===== config.mk =====
export PLATFORM = ihp-sg13g2
export DESIGN_NAME = matmul_engine
export DESIGN_NICKNAME = d
export VERILOG_FILES = /design/src/rtl/matmul_engine.sv
export SDC_FILE = /design/constraint.sdc
export NUM_CORES = 2
export LEC_CHECK = 0
export ABC_AREA = 1
export ABC_CLOCK_PERIOD_IN_PS = 5270
export BUFFER_PORTS_ARGS = -buffer_cell sg13g2_buf_2
export CORE_ASPECT_RATIO = 1.2
export CORE_UTILIZATION = 62
export CTS_CLUSTER_SIZE = 5
export DETAILED_ROUTE_END_ITERATION = 8
export GPL_TIMING_DRIVEN = 0
export PLACE_DENSITY = 0.83
export SLEW_MARGIN = 25
export SYNTH_ARGS = -nofsm -noshare
export SYNTH_HDL_FRONTEND = slang
export SYNTH_SLANG_ARGS = --single-unit

===== constraint.sdc =====
create_clock -name clk -period 5.27 [get_ports clk]
set_clock_uncertainty 0.15 [all_clocks]
set_input_delay 0.2635 -clock clk [delete_from_list [all_inputs] [get_ports clk]]
set_output_delay 0.2635 -clock clk [all_outputs]
set_load 0.005 [all_outputs]

===== src/rtl/matmul_engine.sv =====
// Sequential NxN matrix multiplier with optional accumulate into the held result.
// One multiply-accumulate per clock, k innermost, then j, then i.
// Element [r][c] of every packed matrix port sits at bits (r*N+c)*DATA_W +: DATA_W.
module matmul_engine #(
  parameter int N      = 2,
  parameter int DATA_W = 32
) (
  input  logic                     clk,
  input  logic                     rst,
  input  logic                     in_valid,
  output logic                     in_ready,
  input  logic                     mode,
  input  logic [N*N*DATA_W-1:0]    mat_a,
  input  logic [N*N*DATA_W-1:0]    mat_b,
  output logic                     out_valid,
  input  logic                     out_ready,
  output logic [N*N*DATA_W-1:0]    mat_c,
  output logic [31:0]              cycle_count
);

  localparam int              IDX_W = (N > 1) ? $clog2(N) : 1;
  localparam logic [IDX_W-1:0] LAST = IDX_W'(N - 1);

  localparam logic [1:0] IDLE    = 2'd0;
  localparam logic [1:0] COMPUTE = 2'd1;
  localparam logic [1:0] DONE    = 2'd2;

  logic [1:0]        state;
  logic [DATA_W-1:0] a_q [N][N];
  logic [DATA_W-1:0] b_q [N][N];
  logic [DATA_W-1:0] c_q [N][N];
  logic              mode_q;
  logic [IDX_W-1:0]  i_q, j_q, k_q;
  logic [DATA_W-1:0] acc;
  logic [DATA_W-1:0] base;
  logic [DATA_W-1:0] sum;
  logic              accept;
  logic              computing;

  assign in_ready  = (state == IDLE);
  assign out_valid = (state == DONE);
  assign accept    = in_ready && in_valid;
  assign computing = (state == COMPUTE);

  // Current MAC: the first term of each dot product seeds from zero or the held C.
  always_comb begin
    // NOTE: every combinational output gets a default first so no path leaves it unassigned (no latch).
    base = acc;
    if (k_q == '0) base = mode_q ? c_q[i_q][j_q] : '0;
    // Both the product and the sum are evaluated at DATA_W bits, so they wrap modulo 2^DATA_W.
    sum = base + a_q[i_q][k_q] * b_q[k_q][j_q];
  end

  // Operand capture on the accept edge; operands are don't-care until then.
  always_ff @(posedge clk) begin
    // NOTE: operand arrays are plain storage with no reset; only state that is observable after reset is cleared.
    if (accept) begin
      mode_q <= mode;
      for (int r = 0; r < N; r++) begin
        for (int c = 0; c < N; c++) begin
          a_q[r][c] <= mat_a[(r*N+c)*DATA_W +: DATA_W];
          b_q[r][c] <= mat_b[(r*N+c)*DATA_W +: DATA_W];
        end
      end
    end
  end

  // FSM, loop indices, accumulator, result storage and compute-cycle counter.
  always_ff @(posedge clk) begin
    // NOTE: sequential state uses non-blocking assignments so all registers update together on the edge.
    if (rst) begin
      state       <= IDLE;
      i_q         <= '0;
      j_q         <= '0;
      k_q         <= '0;
      acc         <= '0;
      cycle_count <= '0;
      for (int r = 0; r < N; r++) begin
        for (int c = 0; c < N; c++) c_q[r][c] <= '0;
      end
    end else begin
      case (state)
        IDLE: begin
          if (in_valid) begin
            state <= COMPUTE;
            i_q   <= '0;
            j_q   <= '0;
            k_q   <= '0;
            acc   <= '0;
          end
        end
        COMPUTE: begin
          cycle_count <= cycle_count + 32'd1;
          if (k_q == LAST) begin
            c_q[i_q][j_q] <= sum;
            acc           <= '0;
            k_q           <= '0;
            if (j_q == LAST) begin
              j_q <= '0;
              if (i_q == LAST) begin
                i_q   <= '0;
                state <= DONE;
              end else begin
                i_q <= i_q + IDX_W'(1);
              end
            end else begin
              j_q <= j_q + IDX_W'(1);
            end
          end else begin
            acc <= sum;
            k_q <= k_q + IDX_W'(1);
          end
        end
        DONE: begin
          if (out_ready) state <= IDLE;
        end
        default: state <= IDLE;
      endcase
    end
  end

  // Flatten the held result onto the output port.
  for (genvar r = 0; r < N; r++) begin : g_row
    for (genvar c = 0; c < N; c++) begin : g_col
      assign mat_c[(r*N+c)*DATA_W +: DATA_W] = c_q[r][c];
    end
  end

  // Computing flag kept for readability of the FSM; referenced here to document intent.
  logic unused_ok;
  assign unused_ok = computing;

endmodule

===== ihp-sg13g2_excerpts/config.mk =====
# Some lines of ihp-sg13g2/config.mk
# The design's config.mk overrides what is set with ?=.
export DONT_USE_CELLS += \
sg13g2_lgcp_1 \
sg13g2_sighold \
sg13g2_slgcp_1 \
sg13g2_dfrbp_2
export MIN_ROUTING_LAYER    ?= Metal2
export MAX_ROUTING_LAYER    ?= Metal5

===== ihp-sg13g2_excerpts/tech.lef =====
# Some lines of ihp-sg13g2/lef/sg13g2_tech.lef
LAYER Metal1
  TYPE ROUTING ;
  DIRECTION HORIZONTAL ;
  PITCH 0.42 ;
  WIDTH 0.16 ;
END Metal1
LAYER Metal2
  TYPE ROUTING ;
  DIRECTION VERTICAL ;
  PITCH 0.48 ;
  WIDTH 0.20 ;
END Metal2
LAYER Metal3
  TYPE ROUTING ;
  DIRECTION HORIZONTAL ;
  PITCH 0.42 ;
  WIDTH 0.20 ;
END Metal3
LAYER Metal4
  TYPE ROUTING ;
  DIRECTION VERTICAL ;
  PITCH 0.48 ;
  WIDTH 0.20 ;
END Metal4
LAYER Metal5
  TYPE ROUTING ;
  DIRECTION HORIZONTAL ;
  PITCH 0.42 ;
  WIDTH 0.20 ;
END Metal5
# Some lines of ihp-sg13g2/lef/sg13g2_stdcell.lef
SITE CoreSite
  CLASS CORE ;
  SIZE 0.48 BY 3.78 ;
END CoreSite

===== ihp-sg13g2_excerpts/setRC.tcl =====
# Some lines of ihp-sg13g2/setRC.tcl
# Resistance in kohm and capacitance in pF, per um of wire. Final timing uses extracted values instead.
set_layer_rc -layer Metal2 -resistance 2.53519E-03 -capacitance 1.69121E-04
set_layer_rc -layer Metal3 -resistance 1.54329E-03 -capacitance 1.82832E-04
set_layer_rc -layer Metal4 -resistance 6.31424E-04 -capacitance 1.66454E-04
set_layer_rc -layer Metal5 -resistance 6.84051E-04 -capacitance 8.57431E-05
set_wire_rc -signal -resistance 2.07259E-03 -capacitance 1.73072E-04
set_wire_rc -clock -resistance 2.48603E-03 -capacitance 1.44812E-04

===== ihp-sg13g2_excerpts/cells.lib =====
/* Excerpt of the cell library that the flow read, with its values unchanged. It holds, for a
   selection of cell families, the type with the most total area after synthesis. Some cells of the
   worst setup path after synthesis are included. Delay tables are given for some arcs of that path,
   cut to the rows and columns near its slews and loads. Of an arc's conditions, only those that set
   its delay on the path are kept. Further tables are examples, with their first few index points
   only. Other cells, attributes and tables are omitted. */
/* ihp-sg13g2/lib/sg13g2_stdcell_typ_1p20V_25C.lib */
library (sg13g2_stdcell_typ_1p20V_25C) {
  delay_model : table_lookup;
  capacitive_load_unit (1,pf);
  leakage_power_unit : "1pW";
  time_unit : "1ns";
  voltage_unit : "1V";
  nom_temperature : 25;
  nom_voltage : 1.2;
  operating_conditions (sg13g2_stdcell_typ_1p20V_25C) {
    process : 1;
    temperature : 25;
    voltage : 1.2;
  }
  power_lut_template (POWER_7x7ds1) {
    variable_1 : input_transition_time;
    variable_2 : total_output_net_capacitance;
  }
  lu_table_template (TIMING_DELAY_7x7ds1) {
    variable_1 : input_net_transition;
    variable_2 : total_output_net_capacitance;
  }
  power_lut_template (passive_POWER_7x1ds1) {
    variable_1 : input_transition_time;
  }
  cell (sg13g2_a22oi_1) {
    area : 10.8486;
    pin (Y) {
      direction : "output";
      function : "!((A1*A2)+(B1*B2))";
      max_capacitance : 0.3;
      timing () {
        related_pin : "B2";
        timing_sense : negative_unate;
        timing_type : combinational;
        when : "(A1 * !A2)";
        cell_fall (TIMING_DELAY_7x7ds1) {
          index_1 ("0.0186, 0.0966");
          index_2 ("0.001, 0.0234");
          values ( \
            "0.0346027, 0.128508", \
            "0.0598503, 0.170419" \
          );
        }
      }
    }
    pin (A1) {
      direction : "input";
      capacitance : 0.00310361;
    }
    pin (A2) {
      direction : "input";
      capacitance : 0.00309569;
    }
    pin (B1) {
      direction : "input";
      capacitance : 0.00303787;
    }
    pin (B2) {
      direction : "input";
      capacitance : 0.00301539;
    }
  }
  cell (sg13g2_buf_8) {
    area : 23.5872;
    pin (X) {
      direction : "output";
      function : "A";
      max_capacitance : 2.4;
      timing () {
        related_pin : "A";
        timing_sense : positive_unate;
        timing_type : combinational;
        cell_fall (TIMING_DELAY_7x7ds1) {
          index_1 ("0.0186, 0.0966, 0.174");
          index_2 ("0.001, 0.1872");
          values ( \
            "0.0630408, 0.128584", \
            "0.100198, 0.166951", \
            "0.124937, 0.193854" \
          );
        }
      }
    }
    pin (A) {
      direction : "input";
      capacitance : 0.00856578;
    }
  }
  cell (sg13g2_dfrbpq_1) {
    area : 48.9888;
    cell_leakage_power : 510.516;
    pin (Q) {
      direction : "output";
      function : "IQ";
      max_capacitance : 0.3;
      timing () {
        related_pin : "CLK";
        timing_sense : non_unate;
        timing_type : rising_edge;
        cell_fall (TIMING_DELAY_7x7ds1) {
          index_1 ("0.0186, 0.0966");
          index_2 ("0.001, 0.0234");
          values ( \
            "0.154285, 0.209118", \
            "0.191894, 0.246853" \
          );
        }
      }
    }
    pin (CLK) {
      direction : "input";
      capacitance : 0.00276968;
      internal_power () {
        rise_power (passive_POWER_7x1ds1) {
          index_1 ("0.0186, 0.0966");
          values ( \
            "0.0110468, 0.0106605" \
          );
        }
      }
    }
    pin (D) {
      direction : "input";
      capacitance : 0.00141962;
    }
    pin (RESET_B) {
      direction : "input";
      capacitance : 0.00508666;
    }
    ff (IQ,IQN) {
      clear : "RESET_B'";
      clocked_on : "CLK";
      next_state : "D";
    }
  }
  cell (sg13g2_nand2_1) {
    area : 7.2576;
    cell_leakage_power : 81.2456;
    pin (Y) {
      direction : "output";
      function : "!(A*B)";
      max_capacitance : 0.3;
    }
    pin (A) {
      direction : "input";
      capacitance : 0.00288593;
    }
    pin (B) {
      direction : "input";
      capacitance : 0.00297812;
    }
  }
  cell (sg13g2_nand2_2) {
    area : 10.8864;
    pin (Y) {
      direction : "output";
      function : "!(A*B)";
      max_capacitance : 0.6;
      timing () {
        related_pin : "A";
        timing_sense : negative_unate;
        timing_type : combinational;
        cell_fall (TIMING_DELAY_7x7ds1) {
          index_1 ("0.0186, 0.0966, 0.174, 0.3294");
          index_2 ("0.001, 0.0468");
          values ( \
            "0.027759, 0.128487", \
            "0.0486642, 0.169885", \
            "0.0604594, 0.205843", \
            "0.0763355, 0.262417" \
          );
        }
      }
      timing () {
        related_pin : "B";
        timing_sense : negative_unate;
        timing_type : combinational;
        cell_fall (TIMING_DELAY_7x7ds1) {
          index_1 ("0.0186, 0.0966, 0.174");
          index_2 ("0.001, 0.0468");
          values ( \
            "0.0335398, 0.133185", \
            "0.0573555, 0.170153", \
            "0.0707263, 0.201703" \
          );
        }
      }
    }
    pin (A) {
      direction : "input";
      capacitance : 0.00559162;
    }
    pin (B) {
      direction : "input";
      capacitance : 0.00571313;
    }
  }
  cell (sg13g2_nor2_1) {
    area : 7.2576;
    cell_leakage_power : 82.9235;
    pin (Y) {
      direction : "output";
      function : "!(A+B)";
      max_capacitance : 0.3;
    }
    pin (A) {
      direction : "input";
      capacitance : 0.00304068;
    }
    pin (B) {
      direction : "input";
      capacitance : 0.00291906;
    }
  }
  cell (sg13g2_o21ai_1) {
    area : 9.072;
    pin (Y) {
      direction : "output";
      function : "!((A1+A2)*B1)";
      max_capacitance : 0.3;
      timing () {
        related_pin : "A1";
        timing_sense : negative_unate;
        timing_type : combinational;
        cell_rise (TIMING_DELAY_7x7ds1) {
          index_1 ("0.0186, 0.0966");
          index_2 ("0.001, 0.0234");
          values ( \
            "0.0668415, 0.223627", \
            "0.0953483, 0.256032" \
          );
        }
      }
    }
    pin (A1) {
      direction : "input";
      capacitance : 0.00337155;
    }
    pin (A2) {
      direction : "input";
      capacitance : 0.0033406;
    }
    pin (B1) {
      direction : "input";
      capacitance : 0.00320963;
    }
  }
  cell (sg13g2_xor2_1) {
    area : 14.5152;
    cell_leakage_power : 184.817;
    pin (X) {
      direction : "output";
      function : "(A^B)";
      max_capacitance : 0.3;
      timing () {
        related_pin : "B";
        timing_sense : non_unate;
        timing_type : combinational;
        cell_rise (TIMING_DELAY_7x7ds1) {
          index_1 ("0.0186, 0.0966");
          index_2 ("0.001, 0.0234");
          values ( \
            "0.0503842, 0.183117", \
            "0.0767082, 0.215298" \
          );
        }
      }
      internal_power () {
        related_pin : "B";
        rise_power (POWER_7x7ds1) {
          index_1 ("0.0186, 0.0966");
          index_2 ("0.001, 0.0234");
          values ( \
            "0.00742155, 0.00698425", \
            "0.00669373, 0.00663575" \
          );
        }
      }
    }
    pin (A) {
      direction : "input";
      capacitance : 0.00574527;
    }
    pin (B) {
      direction : "input";
      capacitance : 0.00513561;
    }
  }
}

Yosys cells after proc, flatten, opt, wreduce, memory -nomap -nowiden
Memories as Yosys holds them, arrays and structs flattened. A register that Yosys moved wholly into a read port is not among the register bits.
Index checks and enable logic that the tools add are counted.
- flip-flop bits (word level): 70
- RAM bits: 384
- input port bits: 261
- output and inout port bits: 162
- logic and storage cells: 86
- memories kept: 3
- memory list (name ; words ; width ; read ports ; clocked after Yosys merged registers in ; wr ports ; line ; text):
    a_q ; 2 ; 64 ; 1 ; 1 ; 2 ; 29 ; logic [DATA_W-1:0] a_q [N][N];
    b_q ; 2 ; 64 ; 1 ; 1 ; 2 ; 30 ; logic [DATA_W-1:0] b_q [N][N];
    c_q ; 2 ; 64 ; 3 ; 1 ; 2 ; 31 ; logic [DATA_W-1:0] c_q [N][N];
- $add $sub $neg: 5
- $mul: 1
- $lt $le $gt $ge: 3
- equality and inequality tests: 7
- muxes and demuxes: 49
- bitwise gates (word level): 2
- reduce and logical (&&, ||, !) cells: 9
- operators with widths (operator ; number):
    $mux 32 ; 14
    $mux 64 ; 3
    $pmux 32 s2 ; 1
    $reduce_or 64->1 ; 1
    $add 32x1->32 const B ; 1
    $add 32x32->32 ; 1
    $demux 32 s1 ; 1
    $mul 32x32->32 ; 1
    $mux 1 ; 21
    $mux 2 ; 5
    $ne 2x2->1 const B ; 4
    $pmux 1 s2 ; 3
    $pmux 2 s3 ; 1
    $reduce_and 5->1 ; 1
    $ge 2x2->1 const B ; 2
    $not 1->2 ; 2
    $reduce_and 4->1 ; 1
    $add 1x1->1 const B ; 3
    $reduce_and 3->1 ; 1
    $eq 2x1->1 const B ; 1
    $eq 2x2->1 const B ; 1
    $logic_and 1x1->1 ; 2
    $logic_not 2->1 ; 1
    $lt 2x1->1 const B ; 1
    other kinds (3) ; 3

Logic depth before layout (Yosys ltp)
- depth after elaboration: 9
- gate-level depth with buffers: 66
- gate-level depth less buffers: 63

Worst setup path after synthesis
Ideal clock, no wire load.
- path type: reg2reg
- start: register with a tool-made name
- end: memory c_q[0][30] (netlist bit)
- library setup time: 0.128 ns
- data arrival time: 4.287 ns
- required time: 4.992 ns
- setup slack: 0.704 ns
- stages on the path, launching flop included: 44
- period minus slack after synthesis: 4.566 ns
- cells stage by stage: dfrbpq_1 -> buf_16 -> buf_16 -> buf_16 -> buf_16 -> buf_16 -> buf_16 -> buf_8 -> buf_16 -> buf_8 -> o21ai_1 -> a22oi_1 -> buf_2 -> buf_8 -> nor2_1 -> xor2_1 -> xor2_1 -> xor2_1 -> [... 8 more ...] -> xor2_1 -> xor2_1 -> xor2_1 -> or2_1 -> nand2_2 -> nor2_1 -> nand2_2 -> nand2_2 -> nand2_2 -> nand2_2 -> nand2_2 -> nand2_2 -> nand2_2 -> nand2_2 -> nand2_2 -> xor2_1 -> nand2_2 -> o21ai_1
- RTL lines (element ; line):
    end: declaration ; 31

The excerpt's cells in the synthesized netlist
- cells by type (cell type ; number ; total area (µm²)):
    dfrbpq_1 ; 456 ; 22338.9
    xor2_1 ; 670 ; 9725.2
    nand2_1 ; 918 ; 6662.5
    nor2_1 ; 681 ; 4942.4
    o21ai_1 ; 314 ; 2848.6
    nand2_2 ; 126 ; 1371.7
    buf_8 ; 39 ; 919.9
    a22oi_1 ; 57 ; 618.4
    types not in the excerpt (28) ; 2463 ; 25617.5
    all cells ; 5724 ; 75045.1

Worst setup path after synthesis, arc by arc
Ideal clock, no wire load.
- path type: reg2reg
- launch clock arrival: 0.0000 ns
- arc by arc (cell type ; arc ; edge in and out ; input slew (ns) ; load (pF) ; cell delay (ns)):
    dfrbpq_1 ; CLK->Q ; rise->fall ; 0.0000 ; 0.0168 ; 0.1839
    buf_16 ; A->X ; fall->fall ; 0.0597 ; 0.0820 ; 0.0972
    buf_16 ; A->X ; fall->fall ; 0.0324 ; 0.0430 ; 0.0772
    buf_16 ; A->X ; fall->fall ; 0.0244 ; 0.0466 ; 0.0740
    buf_16 ; A->X ; fall->fall ; 0.0248 ; 0.0458 ; 0.0741
    buf_16 ; A->X ; fall->fall ; 0.0247 ; 0.0433 ; 0.0736
    buf_16 ; A->X ; fall->fall ; 0.0242 ; 0.0382 ; 0.0724
    buf_8 ; A->X ; fall->fall ; 0.0233 ; 0.0432 ; 0.0802
    buf_16 ; A->X ; fall->fall ; 0.0317 ; 0.0383 ; 0.0760
    buf_8 ; A->X ; fall->fall ; 0.0236 ; 0.0302 ; 0.0757
    o21ai_1 ; A1->Y ; fall->rise ; 0.0270 ; 0.0031 ; 0.0845
    a22oi_1 ; B2->Y ; rise->fall ; 0.0684 ; 0.0026 ; 0.0581
    [... 20 more ...] ; n/a ; n/a ; n/a ; n/a ; n/a
    nand2_2 ; B->Y ; rise->fall ; 0.0728 ; 0.0055 ; 0.0608
    nand2_2 ; A->Y ; fall->rise ; 0.0344 ; 0.0108 ; 0.0394
    nand2_2 ; A->Y ; rise->fall ; 0.0416 ; 0.0083 ; 0.0510
    nand2_2 ; A->Y ; fall->rise ; 0.0422 ; 0.0057 ; 0.0336
    nand2_2 ; A->Y ; rise->fall ; 0.0348 ; 0.0112 ; 0.0554
    nand2_2 ; A->Y ; fall->rise ; 0.0478 ; 0.0057 ; 0.0351
    nand2_2 ; A->Y ; rise->fall ; 0.0284 ; 0.0106 ; 0.0520
    nand2_2 ; A->Y ; fall->rise ; 0.0464 ; 0.0114 ; 0.0440
    nand2_2 ; A->Y ; rise->fall ; 0.0444 ; 0.0050 ; 0.0442
    xor2_1 ; B->X ; fall->rise ; 0.0326 ; 0.0145 ; 0.1355
    nand2_2 ; A->Y ; rise->fall ; 0.1499 ; 0.0063 ; 0.0728
    o21ai_1 ; A2->Y ; fall->rise ; 0.0534 ; 0.0014 ; 0.0745
- data arrival time: 4.2874 ns
- required time: 4.9915 ns
- setup slack: 0.7041 ns

==> summary.md <==
| Metric | Value |
|---|---|
| GRT Overall Usage | `24.3%` |
| Vias in the first global route | `47.2k` |
| Layout area overhead | `34.3%` |
| Final Hold Viols | `0` |
| Worst Path Required | `5.32 ns` |
| Initial DRT Pass Iterations | `8` |
| Setup Viol. Count Final | `110` |
| Failing checks | `fanout limit, setup timing` |
| CTS Root Cell | `buf_16` |
| Congestion Overflow GR | `0` |
| Reg area | `22300 um2` |
| Full die area | `147000 um2` |
| Post-Synthesis Cells | `5724` |
| Max-fanout violation count | `1` |
| Dpl ws | `-4.04 ns` |
| Later-pin clock latency in the skew report | `0.36 ns` |
| DR iter-0 viols | `about 9.9k` |
| Worst Path Max Fanout | `8` |
| Multi-input gate area | `approximately 46000 um2` |
| Yosys reg bits | `456` |
| Tap cells | `0` |
| Yosys warns | `1` |
| # rows | `100` |
| Max incr delay on CP | `0.25 ns` |
| Detail Route Metal4 WL | `a little under 100 mm` |
| Worst min-delay path category | `flip-flop to flip-flop` |
| Global-route wire length before repair | `396 mm` |
| Period utilization | `132%` |
| Most frequent CP cell | `buf_16` |
| Average size of a mapped cell | `13.1 um2` |
| Clock Pin Slew Worst Setup and Hold Paths | `about 0.03 ns` |
| Drt drc | `0` |
| Largest net degree at the start of global routing | `17` |
| Max cap viols | `0` |
| Fraction of layout cells with a size suffix above 1 | `16.7%` |
| Min cycle time layout | `6.95 ns` |
| Synthesized area | `75000 um2` |
| Status | `complete, but fails checks` |
| Final wirelength | `around 350 mm` |
| Reg2reg setup slack | `-1.68 ns` |
| Metal3 wire length | `121 mm` |
| Post-synthesis sequential area ratio | `a little under 30%` |
| Unrepaired setup endpoints after global routing | `yes` |
| Number of CTS-inserted buffers | `109` |
| Vias | `58.9k` |
| Initial antenna violation count | `5` |
| Hold slack | `0.149 ns` |
| Port buffer count | `422` |
| Setup ws final | `-1.68 ns` |
| Arr. time, crit path | `7.00 ns` |
| GPL Wtd Cong | `0.667` |
| Fmax | `roughly 140 MHz` |
| CTS max path bufs | `3` |
| Fillers | `3397` |
| Die height | `416 um` |
| Initial Utilization | `62.6%` |
| CTS tree | `built` |
| Wire length on Metal2 | `between 100 and 150 mm` |
| WS Path Type | `flip-flop to flip-flop` |
| Clk sinks | `456` |
| Post-DP HPWL | `between 150 and 200 mm` |
| Primary FF master, synth | `dfrbpq_1` |
| Die X-Extent | `353 um` |
| Detail Route Antenna Nets | `0` |
| Count of cell types in the netlist | `36` |
| Worst-margin pin slew | `0.549 ns` |
| CP Launch Type | `flip-flop` |
| Io pins | `423` |
| Core area | `120000 um2` |
| Top Metal Used | `Metal5` |
| Critical Path End Type | `flip-flop` |
| Avg WL per Cell | `44.4 um` |
| Layout net count | `between 8k and 9k` |
| H-Tree Level Count | `4` |
| Rel. slew slack | `between 70% and 80%` |
| Max Slew Vio Count | `0` |
| Via density | `7.50` |
| Crit path max-delay cell type | `xor2_1` |
-- cell usage after synthesis, types with 170 or more instances --
cell,count,area share (%)
nand2_1,918,8.9
nor2_1,681,6.6
xor2_1,670,13
dfrbpq_1,456,30
inv_1,447,3.2
a21oi_1,330,4.0
o21ai_1,314,3.8
xnor2_1,245,4.7
nand3_1,237,2.9
and2_1,221,2.7
a21o_1,211,3.6
mux2_1,170,4.1
-- sequential cells by signal, summed over array words and instances (netlist names), named ones only --
register	flops
k_q	1
j_q	1
b_q	128
c_q	128
i_q	1
a_q	128
acc	32
state	2
mode_q	1
cycle_count	32
-- routing by layer --
metal   global-route usage [%]  up-vias
Metal1                       -    22237
Metal2                    56.1    25890
Metal3                    34.1     9195
Metal4                    9.57     1584
Metal5                   0.461        -
-- final timing paths --
check | cells after the start | to | startpoint
hold / removal | 2 | b_q[0][25] | b_q[0][25]
setup reg to reg | 53 | c_q[1][30] | flip-flop
setup / recovery | 53 | c_q[1][30] | flip-flop
hold reg to reg | 2 | b_q[0][25] | b_q[0][25]
-- cell usage in the layout, fill, tap and decap left out, types with 245 or more instances in the layout --
cell type,Yosys,layout
o21ai_1,314,314
xor2_1,670,670
dfrbpq_1,456,453
xnor2_1,245,245
inv_1,447,430
nand2_1,918,878
buf_1,119,805
a21oi_1,330,309
nor2_1,681,619
buf_2,62,563
tiehi,1,456
dlygate4sd3_1,0,258
-- cell families (layout without fill, tap and decap cells) --
| group | Yosys count | count (layout) | share of synthesized area, % |
|---|---|---|---|
| other | 1 | 457 | 0.00967 |
| AND/OR/NAND/NOR | 2468 | 2468 | 26.5 |
| XOR/XNOR | 915 | 915 | 17.7 |
| multiplexers | 170 | 170 | 4.11 |
| AO/OA/AOI/OAI | 924 | 924 | 12.4 |
| buffers and inverters | 790 | 2460 | 9.47 |
| flip-flops | 456 | 456 | 29.8 |
-- critical path: cells and delay by family, from the launching register on --
family | cells | cell delay [ns]
and+or+nand+nor | 12 | 1.04
xor gates and xnor gates | 14 | 2.79
DFF | 1 | 0.20
AOI/OAI and AO/OA | 5 | 0.71
buffers and inverters | 22 | 1.90
-- what timing repair did --
action | CTS | global route
endpoints found under the hold margin | 257 | 1
setup buffers | 443 | 246
pin swaps | 200 | 243
setup endpoints to repair | 139 | 100
hold buffers | 257 | 1
resized for setup | 287 | 207
-- area by class of cell --
type,instances,area share [%]
Buffer,304,4.57
Tie cell,456,3.28
Timing Repair Buffer,1557,16.3
Clock inverter,1,0.00540
Antenna cell,1,0.00540
Clock buffer,114,5.11
Sequential cell,456,22.2
Multi-Input combinational cell,4477,45.8
Inverter,484,2.81
-- metrics by stage --
stage                     instances  util, %  cell area, um2  setup TNS, ns
final                          7850     84.0          101000         -99.71
after global placement         6601     68.5           82200          -3.94
after CTS                      7631     81.9           98200         -17.43
after global routing           7850     84.0          101000         -93.33
after floorplan                6179        -           78300              0
after detailed placement       6826     69.9           83800        -300.06
Power is left out: the tool's default activity adds up to more than one toggle a clock period on the data nets, which glitch-free logic cannot reach.
